--- src/rtl/pe_pkg.sv ---
// Shared definitions for the PE row: op encoding, sequencer states,
// Horner term counts and the Q5.10 unary-op coefficient tables.
package pe_pkg;

  typedef enum logic [1:0] {
    OP_GEMM = 2'b00,
    OP_DIV  = 2'b01,
    OP_EXP  = 2'b10,
    OP_LOG  = 2'b11
  } op_e;

  typedef enum logic [2:0] {
    S_IDLE,
    S_G_RUN,
    S_G_DRAIN,
    S_U_FETCH,
    S_U_ITER,
    S_U_WB,
    S_DONE
  } state_e;

  localparam int N_TERM_DIV = 4;
  localparam int N_TERM_EXP = 4;
  localparam int N_TERM_LOG = 4;
  localparam int N_TERM_MAX = 4;
  localparam int ITER_W     = $clog2(N_TERM_MAX);

  localparam int Q_W = 16;
  typedef logic signed [Q_W-1:0] coef_t;

  // Tables are indexed by Horner term k; k = N_TERM-1 is applied first.
  // div: 1/(1+x) ~ 1 - x + x^2 - x^3
  localparam coef_t COEF_DIV [N_TERM_MAX] = '{16'sh0400, 16'shFC00, 16'sh0400, 16'shFC00};
  // exp: 1 + x + x^2/2 + x^3/6
  localparam coef_t COEF_EXP [N_TERM_MAX] = '{16'sh0400, 16'sh0400, 16'sh0200, 16'sh00AB};
  // log: ln(1+x) ~ x - x^2/2 + x^3/3
  localparam coef_t COEF_LOG [N_TERM_MAX] = '{16'sh0000, 16'sh0400, 16'shFE00, 16'sh0155};

  function automatic int n_term(op_e op);
    case (op)
      OP_DIV:  return N_TERM_DIV;
      OP_EXP:  return N_TERM_EXP;
      OP_LOG:  return N_TERM_LOG;
      default: return 0;
    endcase
  endfunction

endpackage

--- src/rtl/pe_coef_rom.sv ---
// Combinational (op, k) -> Horner coefficient lookup.
module pe_coef_rom
  import pe_pkg::*;
(
  input  op_e               op_i,
  input  logic [ITER_W-1:0] k_i,
  output coef_t             coef_o
);

  always_comb begin
    coef_o = '0;
    case (op_i)
      OP_DIV:  coef_o = COEF_DIV[k_i];
      OP_EXP:  coef_o = COEF_EXP[k_i];
      OP_LOG:  coef_o = COEF_LOG[k_i];
      default: coef_o = '0;
    endcase
  end

endmodule

--- src/rtl/pe_seq_ctrl.sv ---
// Command sequencer for a lockstep row of pe_l elements: GEMM streaming
// plus drain, or per-element Horner evaluation of div/exp/log.
module pe_seq_ctrl
  import pe_pkg::*;
#(
  parameter int ARR_N  = 8,
  parameter int LEN_BW = 8,
  parameter int MUL_BW = 16,
  parameter int INT_BW = 5,
  parameter int FRA_BW = 10
) (
  input  logic                     clk,
  input  logic                     rst_n,
  input  logic                     cmd_valid,
  output logic                     cmd_ready,
  input  logic [1:0]               cmd_op,
  input  logic [LEN_BW-1:0]        cmd_len,
  output logic [1:0]               gemm_uno,
  output logic                     in_rd_en,
  output logic                     fb_sel,
  output logic signed [MUL_BW-1:0] wc_o,
  output logic                     res_vld,
  output logic                     done,
  output logic                     busy
);

  localparam int DRAIN = 2 * ARR_N - 1;
  localparam int DRN_W = $clog2(DRAIN + 1);

  if (MUL_BW != Q_W || 1 + INT_BW + FRA_BW != MUL_BW) begin : g_fmt_chk
    $error("coefficient tables are Q5.10 in 16 bits; MUL_BW/INT_BW/FRA_BW disagree");
  end

  state_e              state_q;
  op_e                 op_q;
  logic [LEN_BW-1:0]   cnt_q;
  logic [ITER_W-1:0]   iter_q;
  logic [DRN_W-1:0]    drn_q;
  logic [1:0]          gemm_uno_q;
  logic                in_rd_en_q;
  logic                fb_sel_q;
  coef_t               wc_q;
  logic                res_vld_q;
  logic                done_q;

  logic [ITER_W-1:0]   k_d;
  coef_t               coef_d;

  // Term index for the coming U_ITER cycle, looked up one cycle early so wc_o is registered.
  always_comb begin
    k_d = iter_q - 1'b1;
    if (state_q == S_U_FETCH) k_d = ITER_W'(n_term(op_q) - 1);
  end

  pe_coef_rom u_rom (
    .op_i   (op_q),
    .k_i    (k_d),
    .coef_o (coef_d)
  );

  always_ff @(posedge clk or negedge rst_n) begin
    if (!rst_n) begin
      state_q    <= S_IDLE;
      op_q       <= OP_GEMM;
      cnt_q      <= '0;
      iter_q     <= '0;
      drn_q      <= '0;
      gemm_uno_q <= 2'b00;
      in_rd_en_q <= 1'b0;
      fb_sel_q   <= 1'b0;
      wc_q       <= '0;
      res_vld_q  <= 1'b0;
      done_q     <= 1'b0;
    end else begin
      case (state_q)
        S_IDLE: begin
          if (cmd_valid) begin
            op_q       <= op_e'(cmd_op);
            gemm_uno_q <= cmd_op;
            cnt_q      <= cmd_len;
            if (cmd_len == '0) begin
              state_q <= S_DONE;
              done_q  <= 1'b1;
            end else begin
              in_rd_en_q <= 1'b1;
              state_q    <= (op_e'(cmd_op) == OP_GEMM) ? S_G_RUN : S_U_FETCH;
            end
          end
        end
        S_G_RUN: begin
          cnt_q <= cnt_q - 1'b1;
          if (cnt_q == LEN_BW'(1)) begin
            in_rd_en_q <= 1'b0;
            drn_q      <= DRN_W'(DRAIN);
            state_q    <= S_G_DRAIN;
          end
        end
        S_G_DRAIN: begin
          drn_q <= drn_q - 1'b1;
          if (drn_q == DRN_W'(1)) begin
            res_vld_q <= 1'b1;
            done_q    <= 1'b1;
            state_q   <= S_DONE;
          end
        end
        S_U_FETCH: begin
          in_rd_en_q <= 1'b0;
          iter_q     <= k_d;
          fb_sel_q   <= 1'b0;
          wc_q       <= coef_d;
          state_q    <= S_U_ITER;
        end
        S_U_ITER: begin
          if (iter_q == '0) begin
            fb_sel_q <= 1'b0;
            wc_q     <= '0;
            state_q  <= S_U_WB;
          end else begin
            iter_q   <= k_d;
            fb_sel_q <= 1'b1;
            wc_q     <= coef_d;
          end
        end
        // iter_q doubles as the wreg/oreg phase flag here.
        S_U_WB: begin
          if (iter_q == '0) begin
            iter_q    <= ITER_W'(1);
            res_vld_q <= 1'b1;
          end else begin
            iter_q    <= '0;
            res_vld_q <= 1'b0;
            cnt_q     <= cnt_q - 1'b1;
            if (cnt_q == LEN_BW'(1)) begin
              done_q  <= 1'b1;
              state_q <= S_DONE;
            end else begin
              in_rd_en_q <= 1'b1;
              state_q    <= S_U_FETCH;
            end
          end
        end
        S_DONE: begin
          done_q     <= 1'b0;
          res_vld_q  <= 1'b0;
          gemm_uno_q <= 2'b00;
          state_q    <= S_IDLE;
        end
        default: state_q <= S_IDLE;
      endcase
    end
  end

  assign cmd_ready = (state_q == S_IDLE);
  assign busy      = (state_q != S_IDLE);
  assign gemm_uno  = gemm_uno_q;
  assign in_rd_en  = in_rd_en_q;
  assign fb_sel    = fb_sel_q;
  assign wc_o      = wc_q;
  assign res_vld   = res_vld_q;
  assign done      = done_q;

endmodule

--- config.mk ---
export PLATFORM = asap7
export DESIGN_NAME = pe_seq_ctrl
export DESIGN_NICKNAME = d
export VERILOG_FILES = /design/src/rtl/pe_pkg.sv /design/src/rtl/pe_coef_rom.sv /design/src/rtl/pe_seq_ctrl.sv
export SDC_FILE = /design/constraint.sdc
export NUM_CORES = 1
export LEC_CHECK = 0
export ABC_CLOCK_PERIOD_IN_PS = 400
export BUFFER_PORTS_ARGS = -buffer_cell BUFx2_ASAP7_75t_R
export CORE_ASPECT_RATIO = 0.9
export CORE_UTILIZATION = 35
export CORNER = TC
export CTS_BUF_LIST = BUFx16f_ASAP7_75t_R
export DETAILED_ROUTE_END_ITERATION = 10
export PLACE_DENSITY = 0.62
export SYNTH_ARGS = -nofsm -noshare
export SYNTH_HDL_FRONTEND = slang
export SYNTH_SLANG_ARGS = --single-unit
--- constraint.sdc ---
# times in ps, capacitances in fF
create_clock -name clk -period 400 [get_ports clk]
set_input_delay 40 -clock clk [delete_from_list [all_inputs] [get_ports clk]]
set_output_delay 40 -clock clk [all_outputs]
set_load 5 [all_outputs]
# --- Yosys cells after proc, flatten, opt, wreduce, memory -nomap -nowiden ---
# Index checks and enable logic that the tools add are counted.
word_totals:
  reg_bits: 41
  latchBits: 0
  mem_bits_rw: 0
  mem_bits_ro: 0
  input_bits: 13
  out_inout_bits: 24
  word_cells: 109
  n_memories: 0
classes:
  n_addsub: 4
  mul: 0
  n_div: 0
  n_lt_le_gt_ge: 1
  n_eq_ne: 21
  shift: 0
  mux: 49
  bitwise_logic: 1
  n_reduce_logical: 22
ops:
  columns: ["operator", "count"]
  rows:
  - ["$mux 16", 7]
  - ["$bmux 16 s2", 3]
  - ["$pmux 16 s3", 1]
  - ["$pmux 16 s2", 1]
  - ["$pmux 8 s3", 1]
  - ["$mux 3", 7]
  - ["$ne 2x2->1 const B", 9]
  - ["$pmux 3 s6", 1]
  - ["$mux 8", 2]
  - ["$mux 1", 13]
  - ["$reduce_and 6->1", 2]
  - ["$reduce_bool 3->1", 4]
  - ["$mux 2", 5]
  - ["$reduce_and 2->1", 5]
  - ["$eq 3x3->1 const B", 3]
  - ["$eq 8x1->1 const B", 1]
  - ["$logic_not 8->1", 1]
  - ["$pmux 1 s4", 2]
  - ["$pmux 4 s2", 1]
  - ["$reduce_bool 4->1", 2]
  - ["$sub 8x1->8 const B", 1]
  - ["$eq 3x2->1 const B", 2]
  - ["$pmux 2 s3", 1]
  - ["$reduce_bool 2->1", 3]
  - ["other kinds (18)", 20]

# --- Longest topological paths before layout ---
# Gate-level depths: netlist of run 1.
logic_depth:
  depth_word: 11
  ltp_mapped: 8
  ltp_nobuf: 6

# --- By module ---
# Synthesis of run 1 repeated with hierarchy kept, for this count alone.
unflattened:
  cells_unflattened: 283
  hier_area_um2: 37.791
by_module_without_submodules:
  columns: ["mod", "instances", "cells_each", "area_each_um2", "seq_area_each_um2"]
  rows:
  - ["pe_seq_ctrl", 1, 260, 35.954, 15.542]
  - ["pe_coef_rom", 1, 23, 1.837, 0.000]

# --- Worst setup path before layout of run 1 ---
# OpenSTA, ideal clock, no wires.
synth_timing:
  path_kind: "reg-to-reg"
  from: "register state_q[0]"
  to: "register state_q[0]"
  setup_time_ps: 27.8
  arrival_time_ps: 236.0
  t_required_ps: 372.2
  path_slack_ps: 136.2
  path_stages_with_launch: 7
  n_path_buf: 1
  synth_period_minus_slack_ps: 263.8
  cell_sequence: "DFFASRHQNx1 BUFx4f NOR2x1 AOI22x1 OA22x2 OA211x2 AOI22x1"
synth_between:
  elab_chain_cells: 3
  elab_cells_between_ends: 13
  cone_classes: "eq/ne: 10; mux: 1; reduce/logical: 2"
synth_rtl:
  columns: ["item", "line", "text"]
  rows:
  - ["start: declaration", "pe_seq_ctrl.sv:34", "state_e state_q;"]
  - ["start signal: assignment", "pe_seq_ctrl.sv:86", "state_q <= (op_e'(cmd_op) == OP_GEMM) ? S_G_RUN : S_U_FETCH;"]
  - ["$eq 3x3->1 (tied with other cells)", "pe_seq_ctrl.sv:75", "case (state_q)"]
  - ["$ne 2x2->1 (no line)", null, null]
  - ["$reduce_and 5->1 (no line)", null, null]
# Parallel ways exist; a longest one is shown, timed or not.
# A chain may end at the register's enable or synchronous reset.

# --- Worst setup path in the final report of run 1 ---
layout_timing:
  from: "register state_q[0]"
  to: "register cnt_q[1]"
layout_between:
  elab_chain_cells: 3
  elab_cells_between_ends: 8
  cone_classes: "eq/ne: 4; mux: 1; reduce/logical: 3"
layout_rtl:
  columns: ["item", "line", "text"]
  rows:
  - ["$eq 3x3->1 (tied with other cells)", "pe_seq_ctrl.sv:75", null]
  - ["$ne 2x2->1 (no line) or $reduce_bool 3->1 (tied branches)", null, null]
  - ["$reduce_and 3->1 (no line)", null, null]
  - ["end signal: assignment", "pe_seq_ctrl.sv:80", "cnt_q <= cmd_len;"]
  - ["end signal: assignment", "pe_seq_ctrl.sv:91", "cnt_q <= cnt_q - 1'b1;"]
  - ["end signal: assignment", "pe_seq_ctrl.sv:132", "cnt_q <= cnt_q - 1'b1;"]
  - ["end: declaration", "pe_seq_ctrl.sv:36", "logic [LEN_BW-1:0] cnt_q;"]
# Parallel ways exist; a longest one is shown, timed or not.

==> results.md, run 1 <==
Floorplanning:
- The initial utilization of the core area, before any placement, comes to 0.3578.
- The floorplan has 32 rows.
- The die is ~11 um tall.
- From left edge to right edge, the die measures roughly 12 um.
- In this run the standard cell core region covers ~84 um^2.
- The die covers around 130 um^2.
- 37 I/O pins were placed.

Pwr:
- The static power due to leakage is ~25 nW.
- Dividing total power by cell area gives a power density of between 20,000 and 25,000 nW/um^2.
- The maximum VDD drop is between 6 and 7 mV.

Place:
- After legalization and detailed placement, the total HPWL measured about 470 um.
- Routability-driven placement finished with a final weighted congestion of approximately 0.52.
- In this run, placement finished with an instance count of between 300 and 400.
- The count of input and output buffers is 36.
- The placed instances occupy a cell area of 34.28 um^2.

Hold path:
- The destination of the worst hold path is cnt_q[5]$_DFFE_PN0P_.
- The worst hold path belongs to the class in -> reg.
- The worst hold path was traced through 3 stages.
- The startpoint of the worst hold path is cmd_len[5].

Critical path:
- The signal on the critical path passes through INVx2 -> NAND2x1 -> OR3x1 -> OA21x2 -> OA22x2.
- The worst setup path is of the reg -> reg kind.
- The capturing element type of the critical path is a register.
- The number of cells on the worst reg-to-reg path is 5.
- The slowest stage of the critical path belongs to the cell DFFASRHQNx1_ASAP7_75t_R.
- The worst register-to-register path begins at state_q[0]$_DFFE_PN0P_.
- The gate family responsible for the most delay along the worst path is simple AND/OR/NAND/NOR gates.
- The buffer and inverter count on the worst path is 1.
- At the worst endpoint, the required time is about 420 ps.
- The data arrival time of the critical path is 332 ps.
- The startpoint kind of the worst setup timing path is a register.
- The highest fanout seen on the critical path is 15.
- On the worst path, the slowest cell contributes a delay of 102 ps.
- For flop-to-flop paths, the worst setup slack is approximately 90 ps.
- The destination of the worst register-to-register timing path is cnt_q[1]$_DFFE_PN0P_.

Cells and area:
- The repair_antennas step left the layout with diodes totalling 0.
- After the last flow step, the layout net total stands at around 300.
- In the final layout, the share of cells above drive strength 1 is 0.3060.
- The final standard cell count with taps included and fillers excluded is between 300 and 400.
- The area growth from synthesis to layout is 20.04%.
- The count of fill cells added during filler insertion is between 400 and 500.
- After routing the design area is ~36 um^2.

STA:
- In the finished design, the share of the clock period the worst path needs comes to 0.7750.
- The max-slew violation count is 0.
- Setup violations remaining at the end of the flow were counted as 0.
- Adding up every negative setup slack in the final design gives 0 ps.
- For the pin with the worst max-slew slack, the measured transition is between 100 and 150 ps.
- Setup repair after global routing left no endpoint under its margin.
- The clock period could shrink to between 300 and 400 ps.
- The relative slew slack is 0.5654.
- The count of endpoints failing hold in the final timing report was 0.
- The clock tree skew after final layout is around 2.4 ps.
- The maximum operating frequency is 3226 MHz.

Synth:
- The most used flip-flop cell after synthesis is DFFASRHQNx1_ASAP7_75t_R.
- The proportion of register bits with asynchronous set or reset after synthesis is 1.000.
- Of the synthesized area, sequential elements account for 0.3911.
- The area of the mapped netlist is approximately 30 um^2.
- For this run, the number of Yosys warnings is 1.
- The largest area contributor in the synthesized netlist is DFFASRHQNx1_ASAP7_75t_R.
- Yosys attributes the largest share of cell area to DFFASRHQNx1_ASAP7_75t_R, AO21x1_ASAP7_75t_R, OA21x2_ASAP7_75t_R.
- The gate count of the mapped netlist is 223.
- The dominant cell by count in the synthesized netlist is DFFASRHQNx1_ASAP7_75t_R.
- Of the post-synthesis cell area, the dominant cell type holds 0.3911.
- The number of storage elements in the synthesis netlist is 31.
- The synthesized area per cell is approximately 0.13 um^2.
- In this run, distinct cell masters in the synthesized netlist total 35.
- In the synthesized netlist, the cells that appear most often are DFFASRHQNx1_ASAP7_75t_R, AO21x1_ASAP7_75t_R, INVx1_ASAP7_75t_R.

Detailed routing:
- The violation count after the first detailed-route iteration is 76.
- Summing over every cut layer, the via total after detailed routing is between 2,000 and 2,500.
- The pre-antenna-repair detailed-routing pass consisted of 4 iterations.
- The total DRC errors in the routed layout is 0.
- The average via count per standard cell is ~6.7.
- The routed design has 630 um of wire.
- In this run the remaining antenna-violating nets after routing total 0.
- Dividing the detail-routed wire length by the instance count gives 1.826 um.

Clock tree:
- The quantity of hold-fixing buffers added after cts is 0.
- The CTS sink count is 31.
- TritonCTS built the clock tree.
- The clock passes through at most 2 buffers.
- The buffer count from post-CTS setup fixing is 0.
- The later pin in the worst-skew pair is clocked with a latency of between 30 and 40 ps.
- The total of cells resized after clock tree synthesis is 0.
- The clock-pin slew of the registers on the worst-case setup and hold paths is ~10 ps.
- The library cell used as clock root buffer is BUFx16f_ASAP7_75t_R.
- Counting the buffers created by CTS gives 5.
- CTS built an H-tree with a depth of 2.

Global routing:
- The maximum number of pins on one net before global-route repair is 32.
- The first global-routing pass estimated approximately 1000 um of wire.
- The overall global routing resource usage is 0.06087.
- The via count of the first global-routing pass is approximately 2,100.
- The overall overflow remaining after global route is 0.

Run status:
- The flow ran to the end, and the final reports show no timing, DRC or antenna violations.

Run:
- Max-cap violations in this run came to 0.
-- flip-flops by register name, indices dropped and copies added, names as in the netlist --
name and flops:
state_q 3, drn_q 4, fb_sel 1, iter_q 2, done 1, op_q 2
in_rd_en 1, cnt_q 8, res_vld 1, gemm_uno 2, wc_o 6
-- cell usage in the layout, fill, tap and decap left out --
master / count
BUFx3_ASAP7_75t_R: 3
INVx4_ASAP7_75t_R: 2
AND4x1_ASAP7_75t_R: 6
INVx3_ASAP7_75t_R: 1
BUFx2_ASAP7_75t_R: 36
OR3x1_ASAP7_75t_R: 11
INVx2_ASAP7_75t_R: 4
XNOR2x2_ASAP7_75t_R: 1
OA22x2_ASAP7_75t_R: 3
AND2x2_ASAP7_75t_R: 13
AND3x4_ASAP7_75t_R: 1
OAI22x1_ASAP7_75t_R: 6
NAND2x1_ASAP7_75t_R: 15
OA21x2_ASAP7_75t_R: 13
OR4x1_ASAP7_75t_R: 4
NAND3x1_ASAP7_75t_R: 2
AO221x1_ASAP7_75t_R: 2
AO32x1_ASAP7_75t_R: 5
AO22x1_ASAP7_75t_R: 3
NOR2x1_ASAP7_75t_R: 5
AOI22x1_ASAP7_75t_R: 4
TIEHIx1_ASAP7_75t_R: 31
OR5x1_ASAP7_75t_R: 1
AO21x1_ASAP7_75t_R: 24
OAI21x1_ASAP7_75t_R: 6
DFFASRHQNx1_ASAP7_75t_R: 31
AOI21x1_ASAP7_75t_R: 5
AND5x1_ASAP7_75t_R: 1
BUFx16f_ASAP7_75t_R: 5
AO33x2_ASAP7_75t_R: 1
XOR2x2_ASAP7_75t_R: 1
OA211x2_ASAP7_75t_R: 2
AND3x1_ASAP7_75t_R: 8
AOI211x1_ASAP7_75t_R: 1
INVx1_ASAP7_75t_R: 24
-- cells by family after synthesis --
family,count (synthesis),synth area share
DFF,31,0.3911
other,1,0.001456
AOI/OAI and AO/OA,75,0.2804
buffers and inverters,47,0.1058
xor gates and xnor gates,2,0.01067
and+or+nand+nor,67,0.2106
-- metal layers --
| layer | track usage | routed length (um) | up-vias |
|---|---|---|---|
| M1 | - | - | 862 |
| M2 | 0.1479 | 252 | 1289 |
| M3 | 0.1157 | 298 | 128 |
| M4 | 0.02197 | 64 | 19 |
| M5 | 0.01151 | 15 | 0 |
| M6 | 0 | 0 | 0 |
| M7 | 0 | 0 | - |
-- area by class of cell --
cell class,count,area [um^2],share of cell area
clock buffers,5,1.604,0.04446
clock inverters,3,0.1895,0.005255
inverters,28,1.341,0.03719
multi-input cells,144,15.08,0.4179
flip-flops and latches,31,11.75,0.3258
well taps,64,1.866,0.05174
tie cells,31,1.356,0.03759
repair buffers,39,2.887,0.08003
-- worst reg2reg max path, stage by stage, from the launching register on --
cell and delay (ps):
DFFASRHQNx1_ASAP7_75t_R 102, INVx2_ASAP7_75t_R 42, NAND2x1_ASAP7_75t_R 71, OR3x1_ASAP7_75t_R 35, OA21x2_ASAP7_75t_R 21, OA22x2_ASAP7_75t_R 22
-- power by group --
group | switching (mW) | internal, mW
clock network | 0.0438 | 0.0883
logic | 0.239 | 0.181
registers | 0.0620 | 0.155
total | 0.345 | 0.425
-- worst max-delay path by stage --
stage / startpoint / end / slack [ps] / cells after the start
6_report: state_q[0]$_DFFE_PN0P_ / cnt_q[1]$_DFFE_PN0P_ / 90 / 5
2_1_floorplan: state_q[0]$_DFFE_PN0P_ / state_q[0]$_DFFE_PN0P_ / 136 / 6
5_1_grt: state_q[0]$_DFFE_PN0P_ / cnt_q[1]$_DFFE_PN0P_ / 80 / 5
3_3_place_gp: state_q[0]$_DFFE_PN0P_ / cnt_q[1]$_DFFE_PN0P_ / 97 / 5
3_5_place_dp: state_q[0]$_DFFE_PN0P_ / cnt_q[1]$_DFFE_PN0P_ / 94 / 5
4_1_cts: state_q[0]$_DFFE_PN0P_ / cnt_q[1]$_DFFE_PN0P_ / 92 / 5
-- stage by stage --
| stage | total power, mW | util | setup WS (ps) | hold WS [ps] |
|---|---|---|---|---|
| 2_1_floorplan | 0.5945 | - | 136.2 | 18.84 |
| 3_3_place_gp | 0.6367 | 0.4082 | 96.91 | 56.48 |
| 3_5_place_dp | 0.6385 | 0.4082 | 94.22 | 57.12 |
| 4_1_cts | 0.7711 | 0.4295 | 92.13 | 24.19 |
| 5_1_grt | 0.7970 | 0.4295 | 79.59 | 24.20 |
| 6_report | 0.7691 | 0.4295 | 89.98 | 24.37 |
(Power assumes the default switching activity.)
==> run 2, diff against run 1 <==
ABC_CLOCK_PERIOD_IN_PS = 300   (was 400)
clock period = 300 ps   (was 400 ps; I/O delays follow)
==> run 2 against run 1 <==
Sequential share of layout area is 0.72 points lower. Utilization is 0.97 points higher. Clock skew is 0.24 ps lower. Clock-buffer cell count stayed put. Wire length is 0.79% lower. Worst setup slack worse by 63 ps. Critical path depth is 2 higher. Clock power is 33% higher. Cell count is 2.3% higher. Global-route usage is 0.052 points higher. Largest cell class unchanged. Highest routed layer unchanged.
==> results.md, run 2 (synthesis gave the netlist of run 1 again) <==
Clock tree:
- The maximum buffer depth of the clock tree is 2 (unchanged).
- The quantity of hold-fixing buffers added after cts is 0 (unchanged).
- The clock-pin slew of the registers on the worst-case setup and hold paths is 10 ps (about the same).
- The latest clock arrival within the worst-skew pair was 39 ps (was 40 ps).
- The H-tree depth was 2 (unchanged).
- The clock tree from TritonCTS is done (unchanged).
- The CTS sink count is 31 (unchanged).
- The total CTS buffers is 5 (unchanged).
- The total of cells resized after clock tree synthesis was 0 (unchanged).
- The library cell used as clock root buffer is BUFx16f_ASAP7_75t_R (unchanged).
- The buffer count from post-CTS setup fixing is 0 (unchanged).

STA:
- The measured slew at the worst slew-check pin is 138.7 ps (was 139.1 ps).
- The final critical path time including I/O delays and setup came to 272.6 ps (was 310.0 ps).
- The clock tree skew after final layout came to 2.125 ps (was 2.369 ps).
- The count of endpoints failing hold in the final timing report is 0 (unchanged).
- The final setup TNS is 0 ps (unchanged).
- The final setup violation count is 0 (unchanged).
- The relative slew slack is 0.5666 (was 0.5654).
- The maximum operating frequency was 3669 MHz (was 3226 MHz).
- The share of the cycle needed by the critical path after routing is 0.9086 (was 0.7750).
- The final worst hold slack came to 13.84 ps (was 24.37 ps).
- The max-slew violation count was 0 (unchanged).
- Unrepaired setup endpoints after global routing: no (unchanged).

Critical path:
- The startpoint of the most critical register-to-register path is state_q[0]$_DFFE_PN0P_ (unchanged).
- The number of cells on the worst reg-to-reg path was 7 (was 5).
- The startpoint kind of the worst setup timing path was a register (unchanged).
- The classification of the worst setup path is reg -> reg (unchanged).
- The required time of the critical path was 321 ps (was 422 ps).
- The origin of the worst setup path is state_q[0]$_DFFE_PN0P_ (unchanged).
- The highest fanout seen on the critical path was 13 (was 15).
- The capturing element type of the critical path is a register (unchanged).
- The data arrival time of the critical path was 294 ps (was 332 ps).

Place:
- The final weighted congestion of routability-driven global placement came to 0.5395 (was 0.5159).
- The count of input and output buffers was 36 (unchanged).
- The detailed placer's ending HPWL is 474.5 um (was 471.4 um).
- The number of placed cells counting well taps is 345 (was 337).

Floorplanning:
- The site row count came to 32 (unchanged).
- The die outline area is 127.0 um^2 (unchanged).
- The die width is 11.77 um (unchanged).
- The initial standard-cell utilization of the core is 0.3578 (unchanged).
- The die outline height is 10.79 um (unchanged).
- The floorplan core area was 83.98 um^2 (unchanged).
- The number of placed I/O pins is 37 (unchanged).

Cells and area:
- The number of antenna cells inserted is 0 (unchanged).
- The multi-input logic area came to 15.08 um^2 (unchanged).
- The area growth from synthesis to layout is 22.76% (was 20.04%).
- Commonest cells after routing, fill and taps aside: BUFx2_ASAP7_75t_R, DFFASRHQNx1_ASAP7_75t_R, TIEHIx1_ASAP7_75t_R, INVx1_ASAP7_75t_R, AO21x1_ASAP7_75t_R (unchanged).
- The final standard cell count with taps included and fillers excluded is 353 (was 345).
- The top register by number of flip-flops is cnt_q (unchanged).
- The most common library cell in the layout ignoring fill and taps was BUFx2_ASAP7_75t_R (unchanged).
- The sequential cell area in the final layout is 11.75 um^2 (unchanged).
- The flip-flop count of the largest register, all copies and words added is 8 (unchanged).
- The count of fill cells added during filler insertion is 431 (was 424).
- The net total in the final layout came to 301 (was 293).
- The share of cells above drive strength 1 is 0.3253 (was 0.3060).

Pwr:
- The maximum VDD drop is 7.995 mV (was 6.523 mV).
- The power density over the cells is 28,510 nW/um^2 (was 21,320 nW/um^2).
- The static power due to leakage is 26.07 nW (was 24.85 nW).

Detailed routing:
- The average via count per standard cell came to 6.456 (was 6.661).
- The average detailed-routed wire length per instance is 1.771 um (was 1.826 um).
- The violation count after the first detailed-route iteration came to 83 (was 76).
- The residual antenna-violating net count after detailed routing is 0 (unchanged).
- The total DRC errors in the routed layout is 0 (unchanged).
- The vias after detailed routing is 2,279 (was 2,298).
- The aggregate routed wire length is 625 um (was 630 um).
- The number of detailed-route iterations in the first pass is 4 (unchanged).

Global routing:
- The maximum number of pins on one net before global-route repair is 32 (unchanged).
- The first-pass GRT wire length is 1002 um (was 998 um).
- The overall global routing resource usage was 0.06139 (was 0.06087).
- The overall overflow remaining after global route is 0 (unchanged).
- The via count of the first global-routing pass came to 2,125 (was 2,065).

Hold path:
- The worst hold path class is in -> reg (unchanged).
- The startpoint of the worst hold path is cmd_len[5] (unchanged).
- The depth of the worst hold-timing path is 3 (unchanged).

Run status:
- Status: finished clean (unchanged).

Run:
- The max-capacitance violation count is 0 (unchanged).
-- run 2: changes by cell type in the layout (fill, tap and decap cells not counted), sizes merged --
cell  change
BUF       +8
-- run 2: final timing paths --
path	endpoint	slack, ps
worst max-delay path	drn_q[2]$_DFFE_PN0P_	27
worst min-delay path	cnt_q[5]$_DFFE_PN0P_	14
worst max register to register	drn_q[2]$_DFFE_PN0P_	27
worst min register to register	wc_o[8]$_DFFE_PN0P_	56
max in group asynchronous	state_q[0]$_DFFE_PN0P_	257
min in group asynchronous	drn_q[2]$_DFFE_PN0P_	15
-- run 2: through the flow --
stage               utilization  power (mW)  area (um^2)  setup WS (ps)
floorplan                     -      0.7927        31.36          36.21
global placement         0.4179      0.8744        35.09          35.28
detailed placement       0.4179      0.8772        35.09          31.26
CTS                      0.4392       1.054        36.89          29.68
global route             0.4392       1.088        36.89          20.41
finish                   0.4392       1.052        36.89          27.43
-- run 2: area by class of cell --
class	count	area share
well taps	64	0.05059
multi-input cells	144	0.4087
flip-flops and latches	31	0.3186
clock buffers	5	0.04348
repair buffers	47	0.1004
tie cells	31	0.03676
clock inverters	3	0.005138
inverters	28	0.03636
-- run 2: per-layer routing --
layer	wire length, um	GRT usage	vias up
M1	-	-	878
M2	254	0.1445	1255
M3	294	0.1187	125
M4	60	0.02069	21
M5	16	0.01591	0
M6	0	0	0
M7	0	0	-
-- run 2: power breakdown --
| group | internal [mW] | switching [mW] | leakage, nW | total, mW |
|---|---|---|---|---|
| clock network | 0.118 | 0.0575 | 2.74 | 0.175 |
| registers | 0.207 | 0.0677 | 5.39 | 0.275 |
| logic | 0.263 | 0.339 | 17.9 | 0.602 |
-- run 2: worst max-delay path: stages, from the launching register on --
cell and delay, ps:
DFFASRHQNx1_ASAP7_75t_R 70, BUFx6f_ASAP7_75t_R 33, INVx2_ASAP7_75t_R 12, BUFx3_ASAP7_75t_R 26, AND3x1_ASAP7_75t_R 33, AO21x1_ASAP7_75t_R 33, AO21x1_ASAP7_75t_R 22, OA21x2_ASAP7_75t_R 21
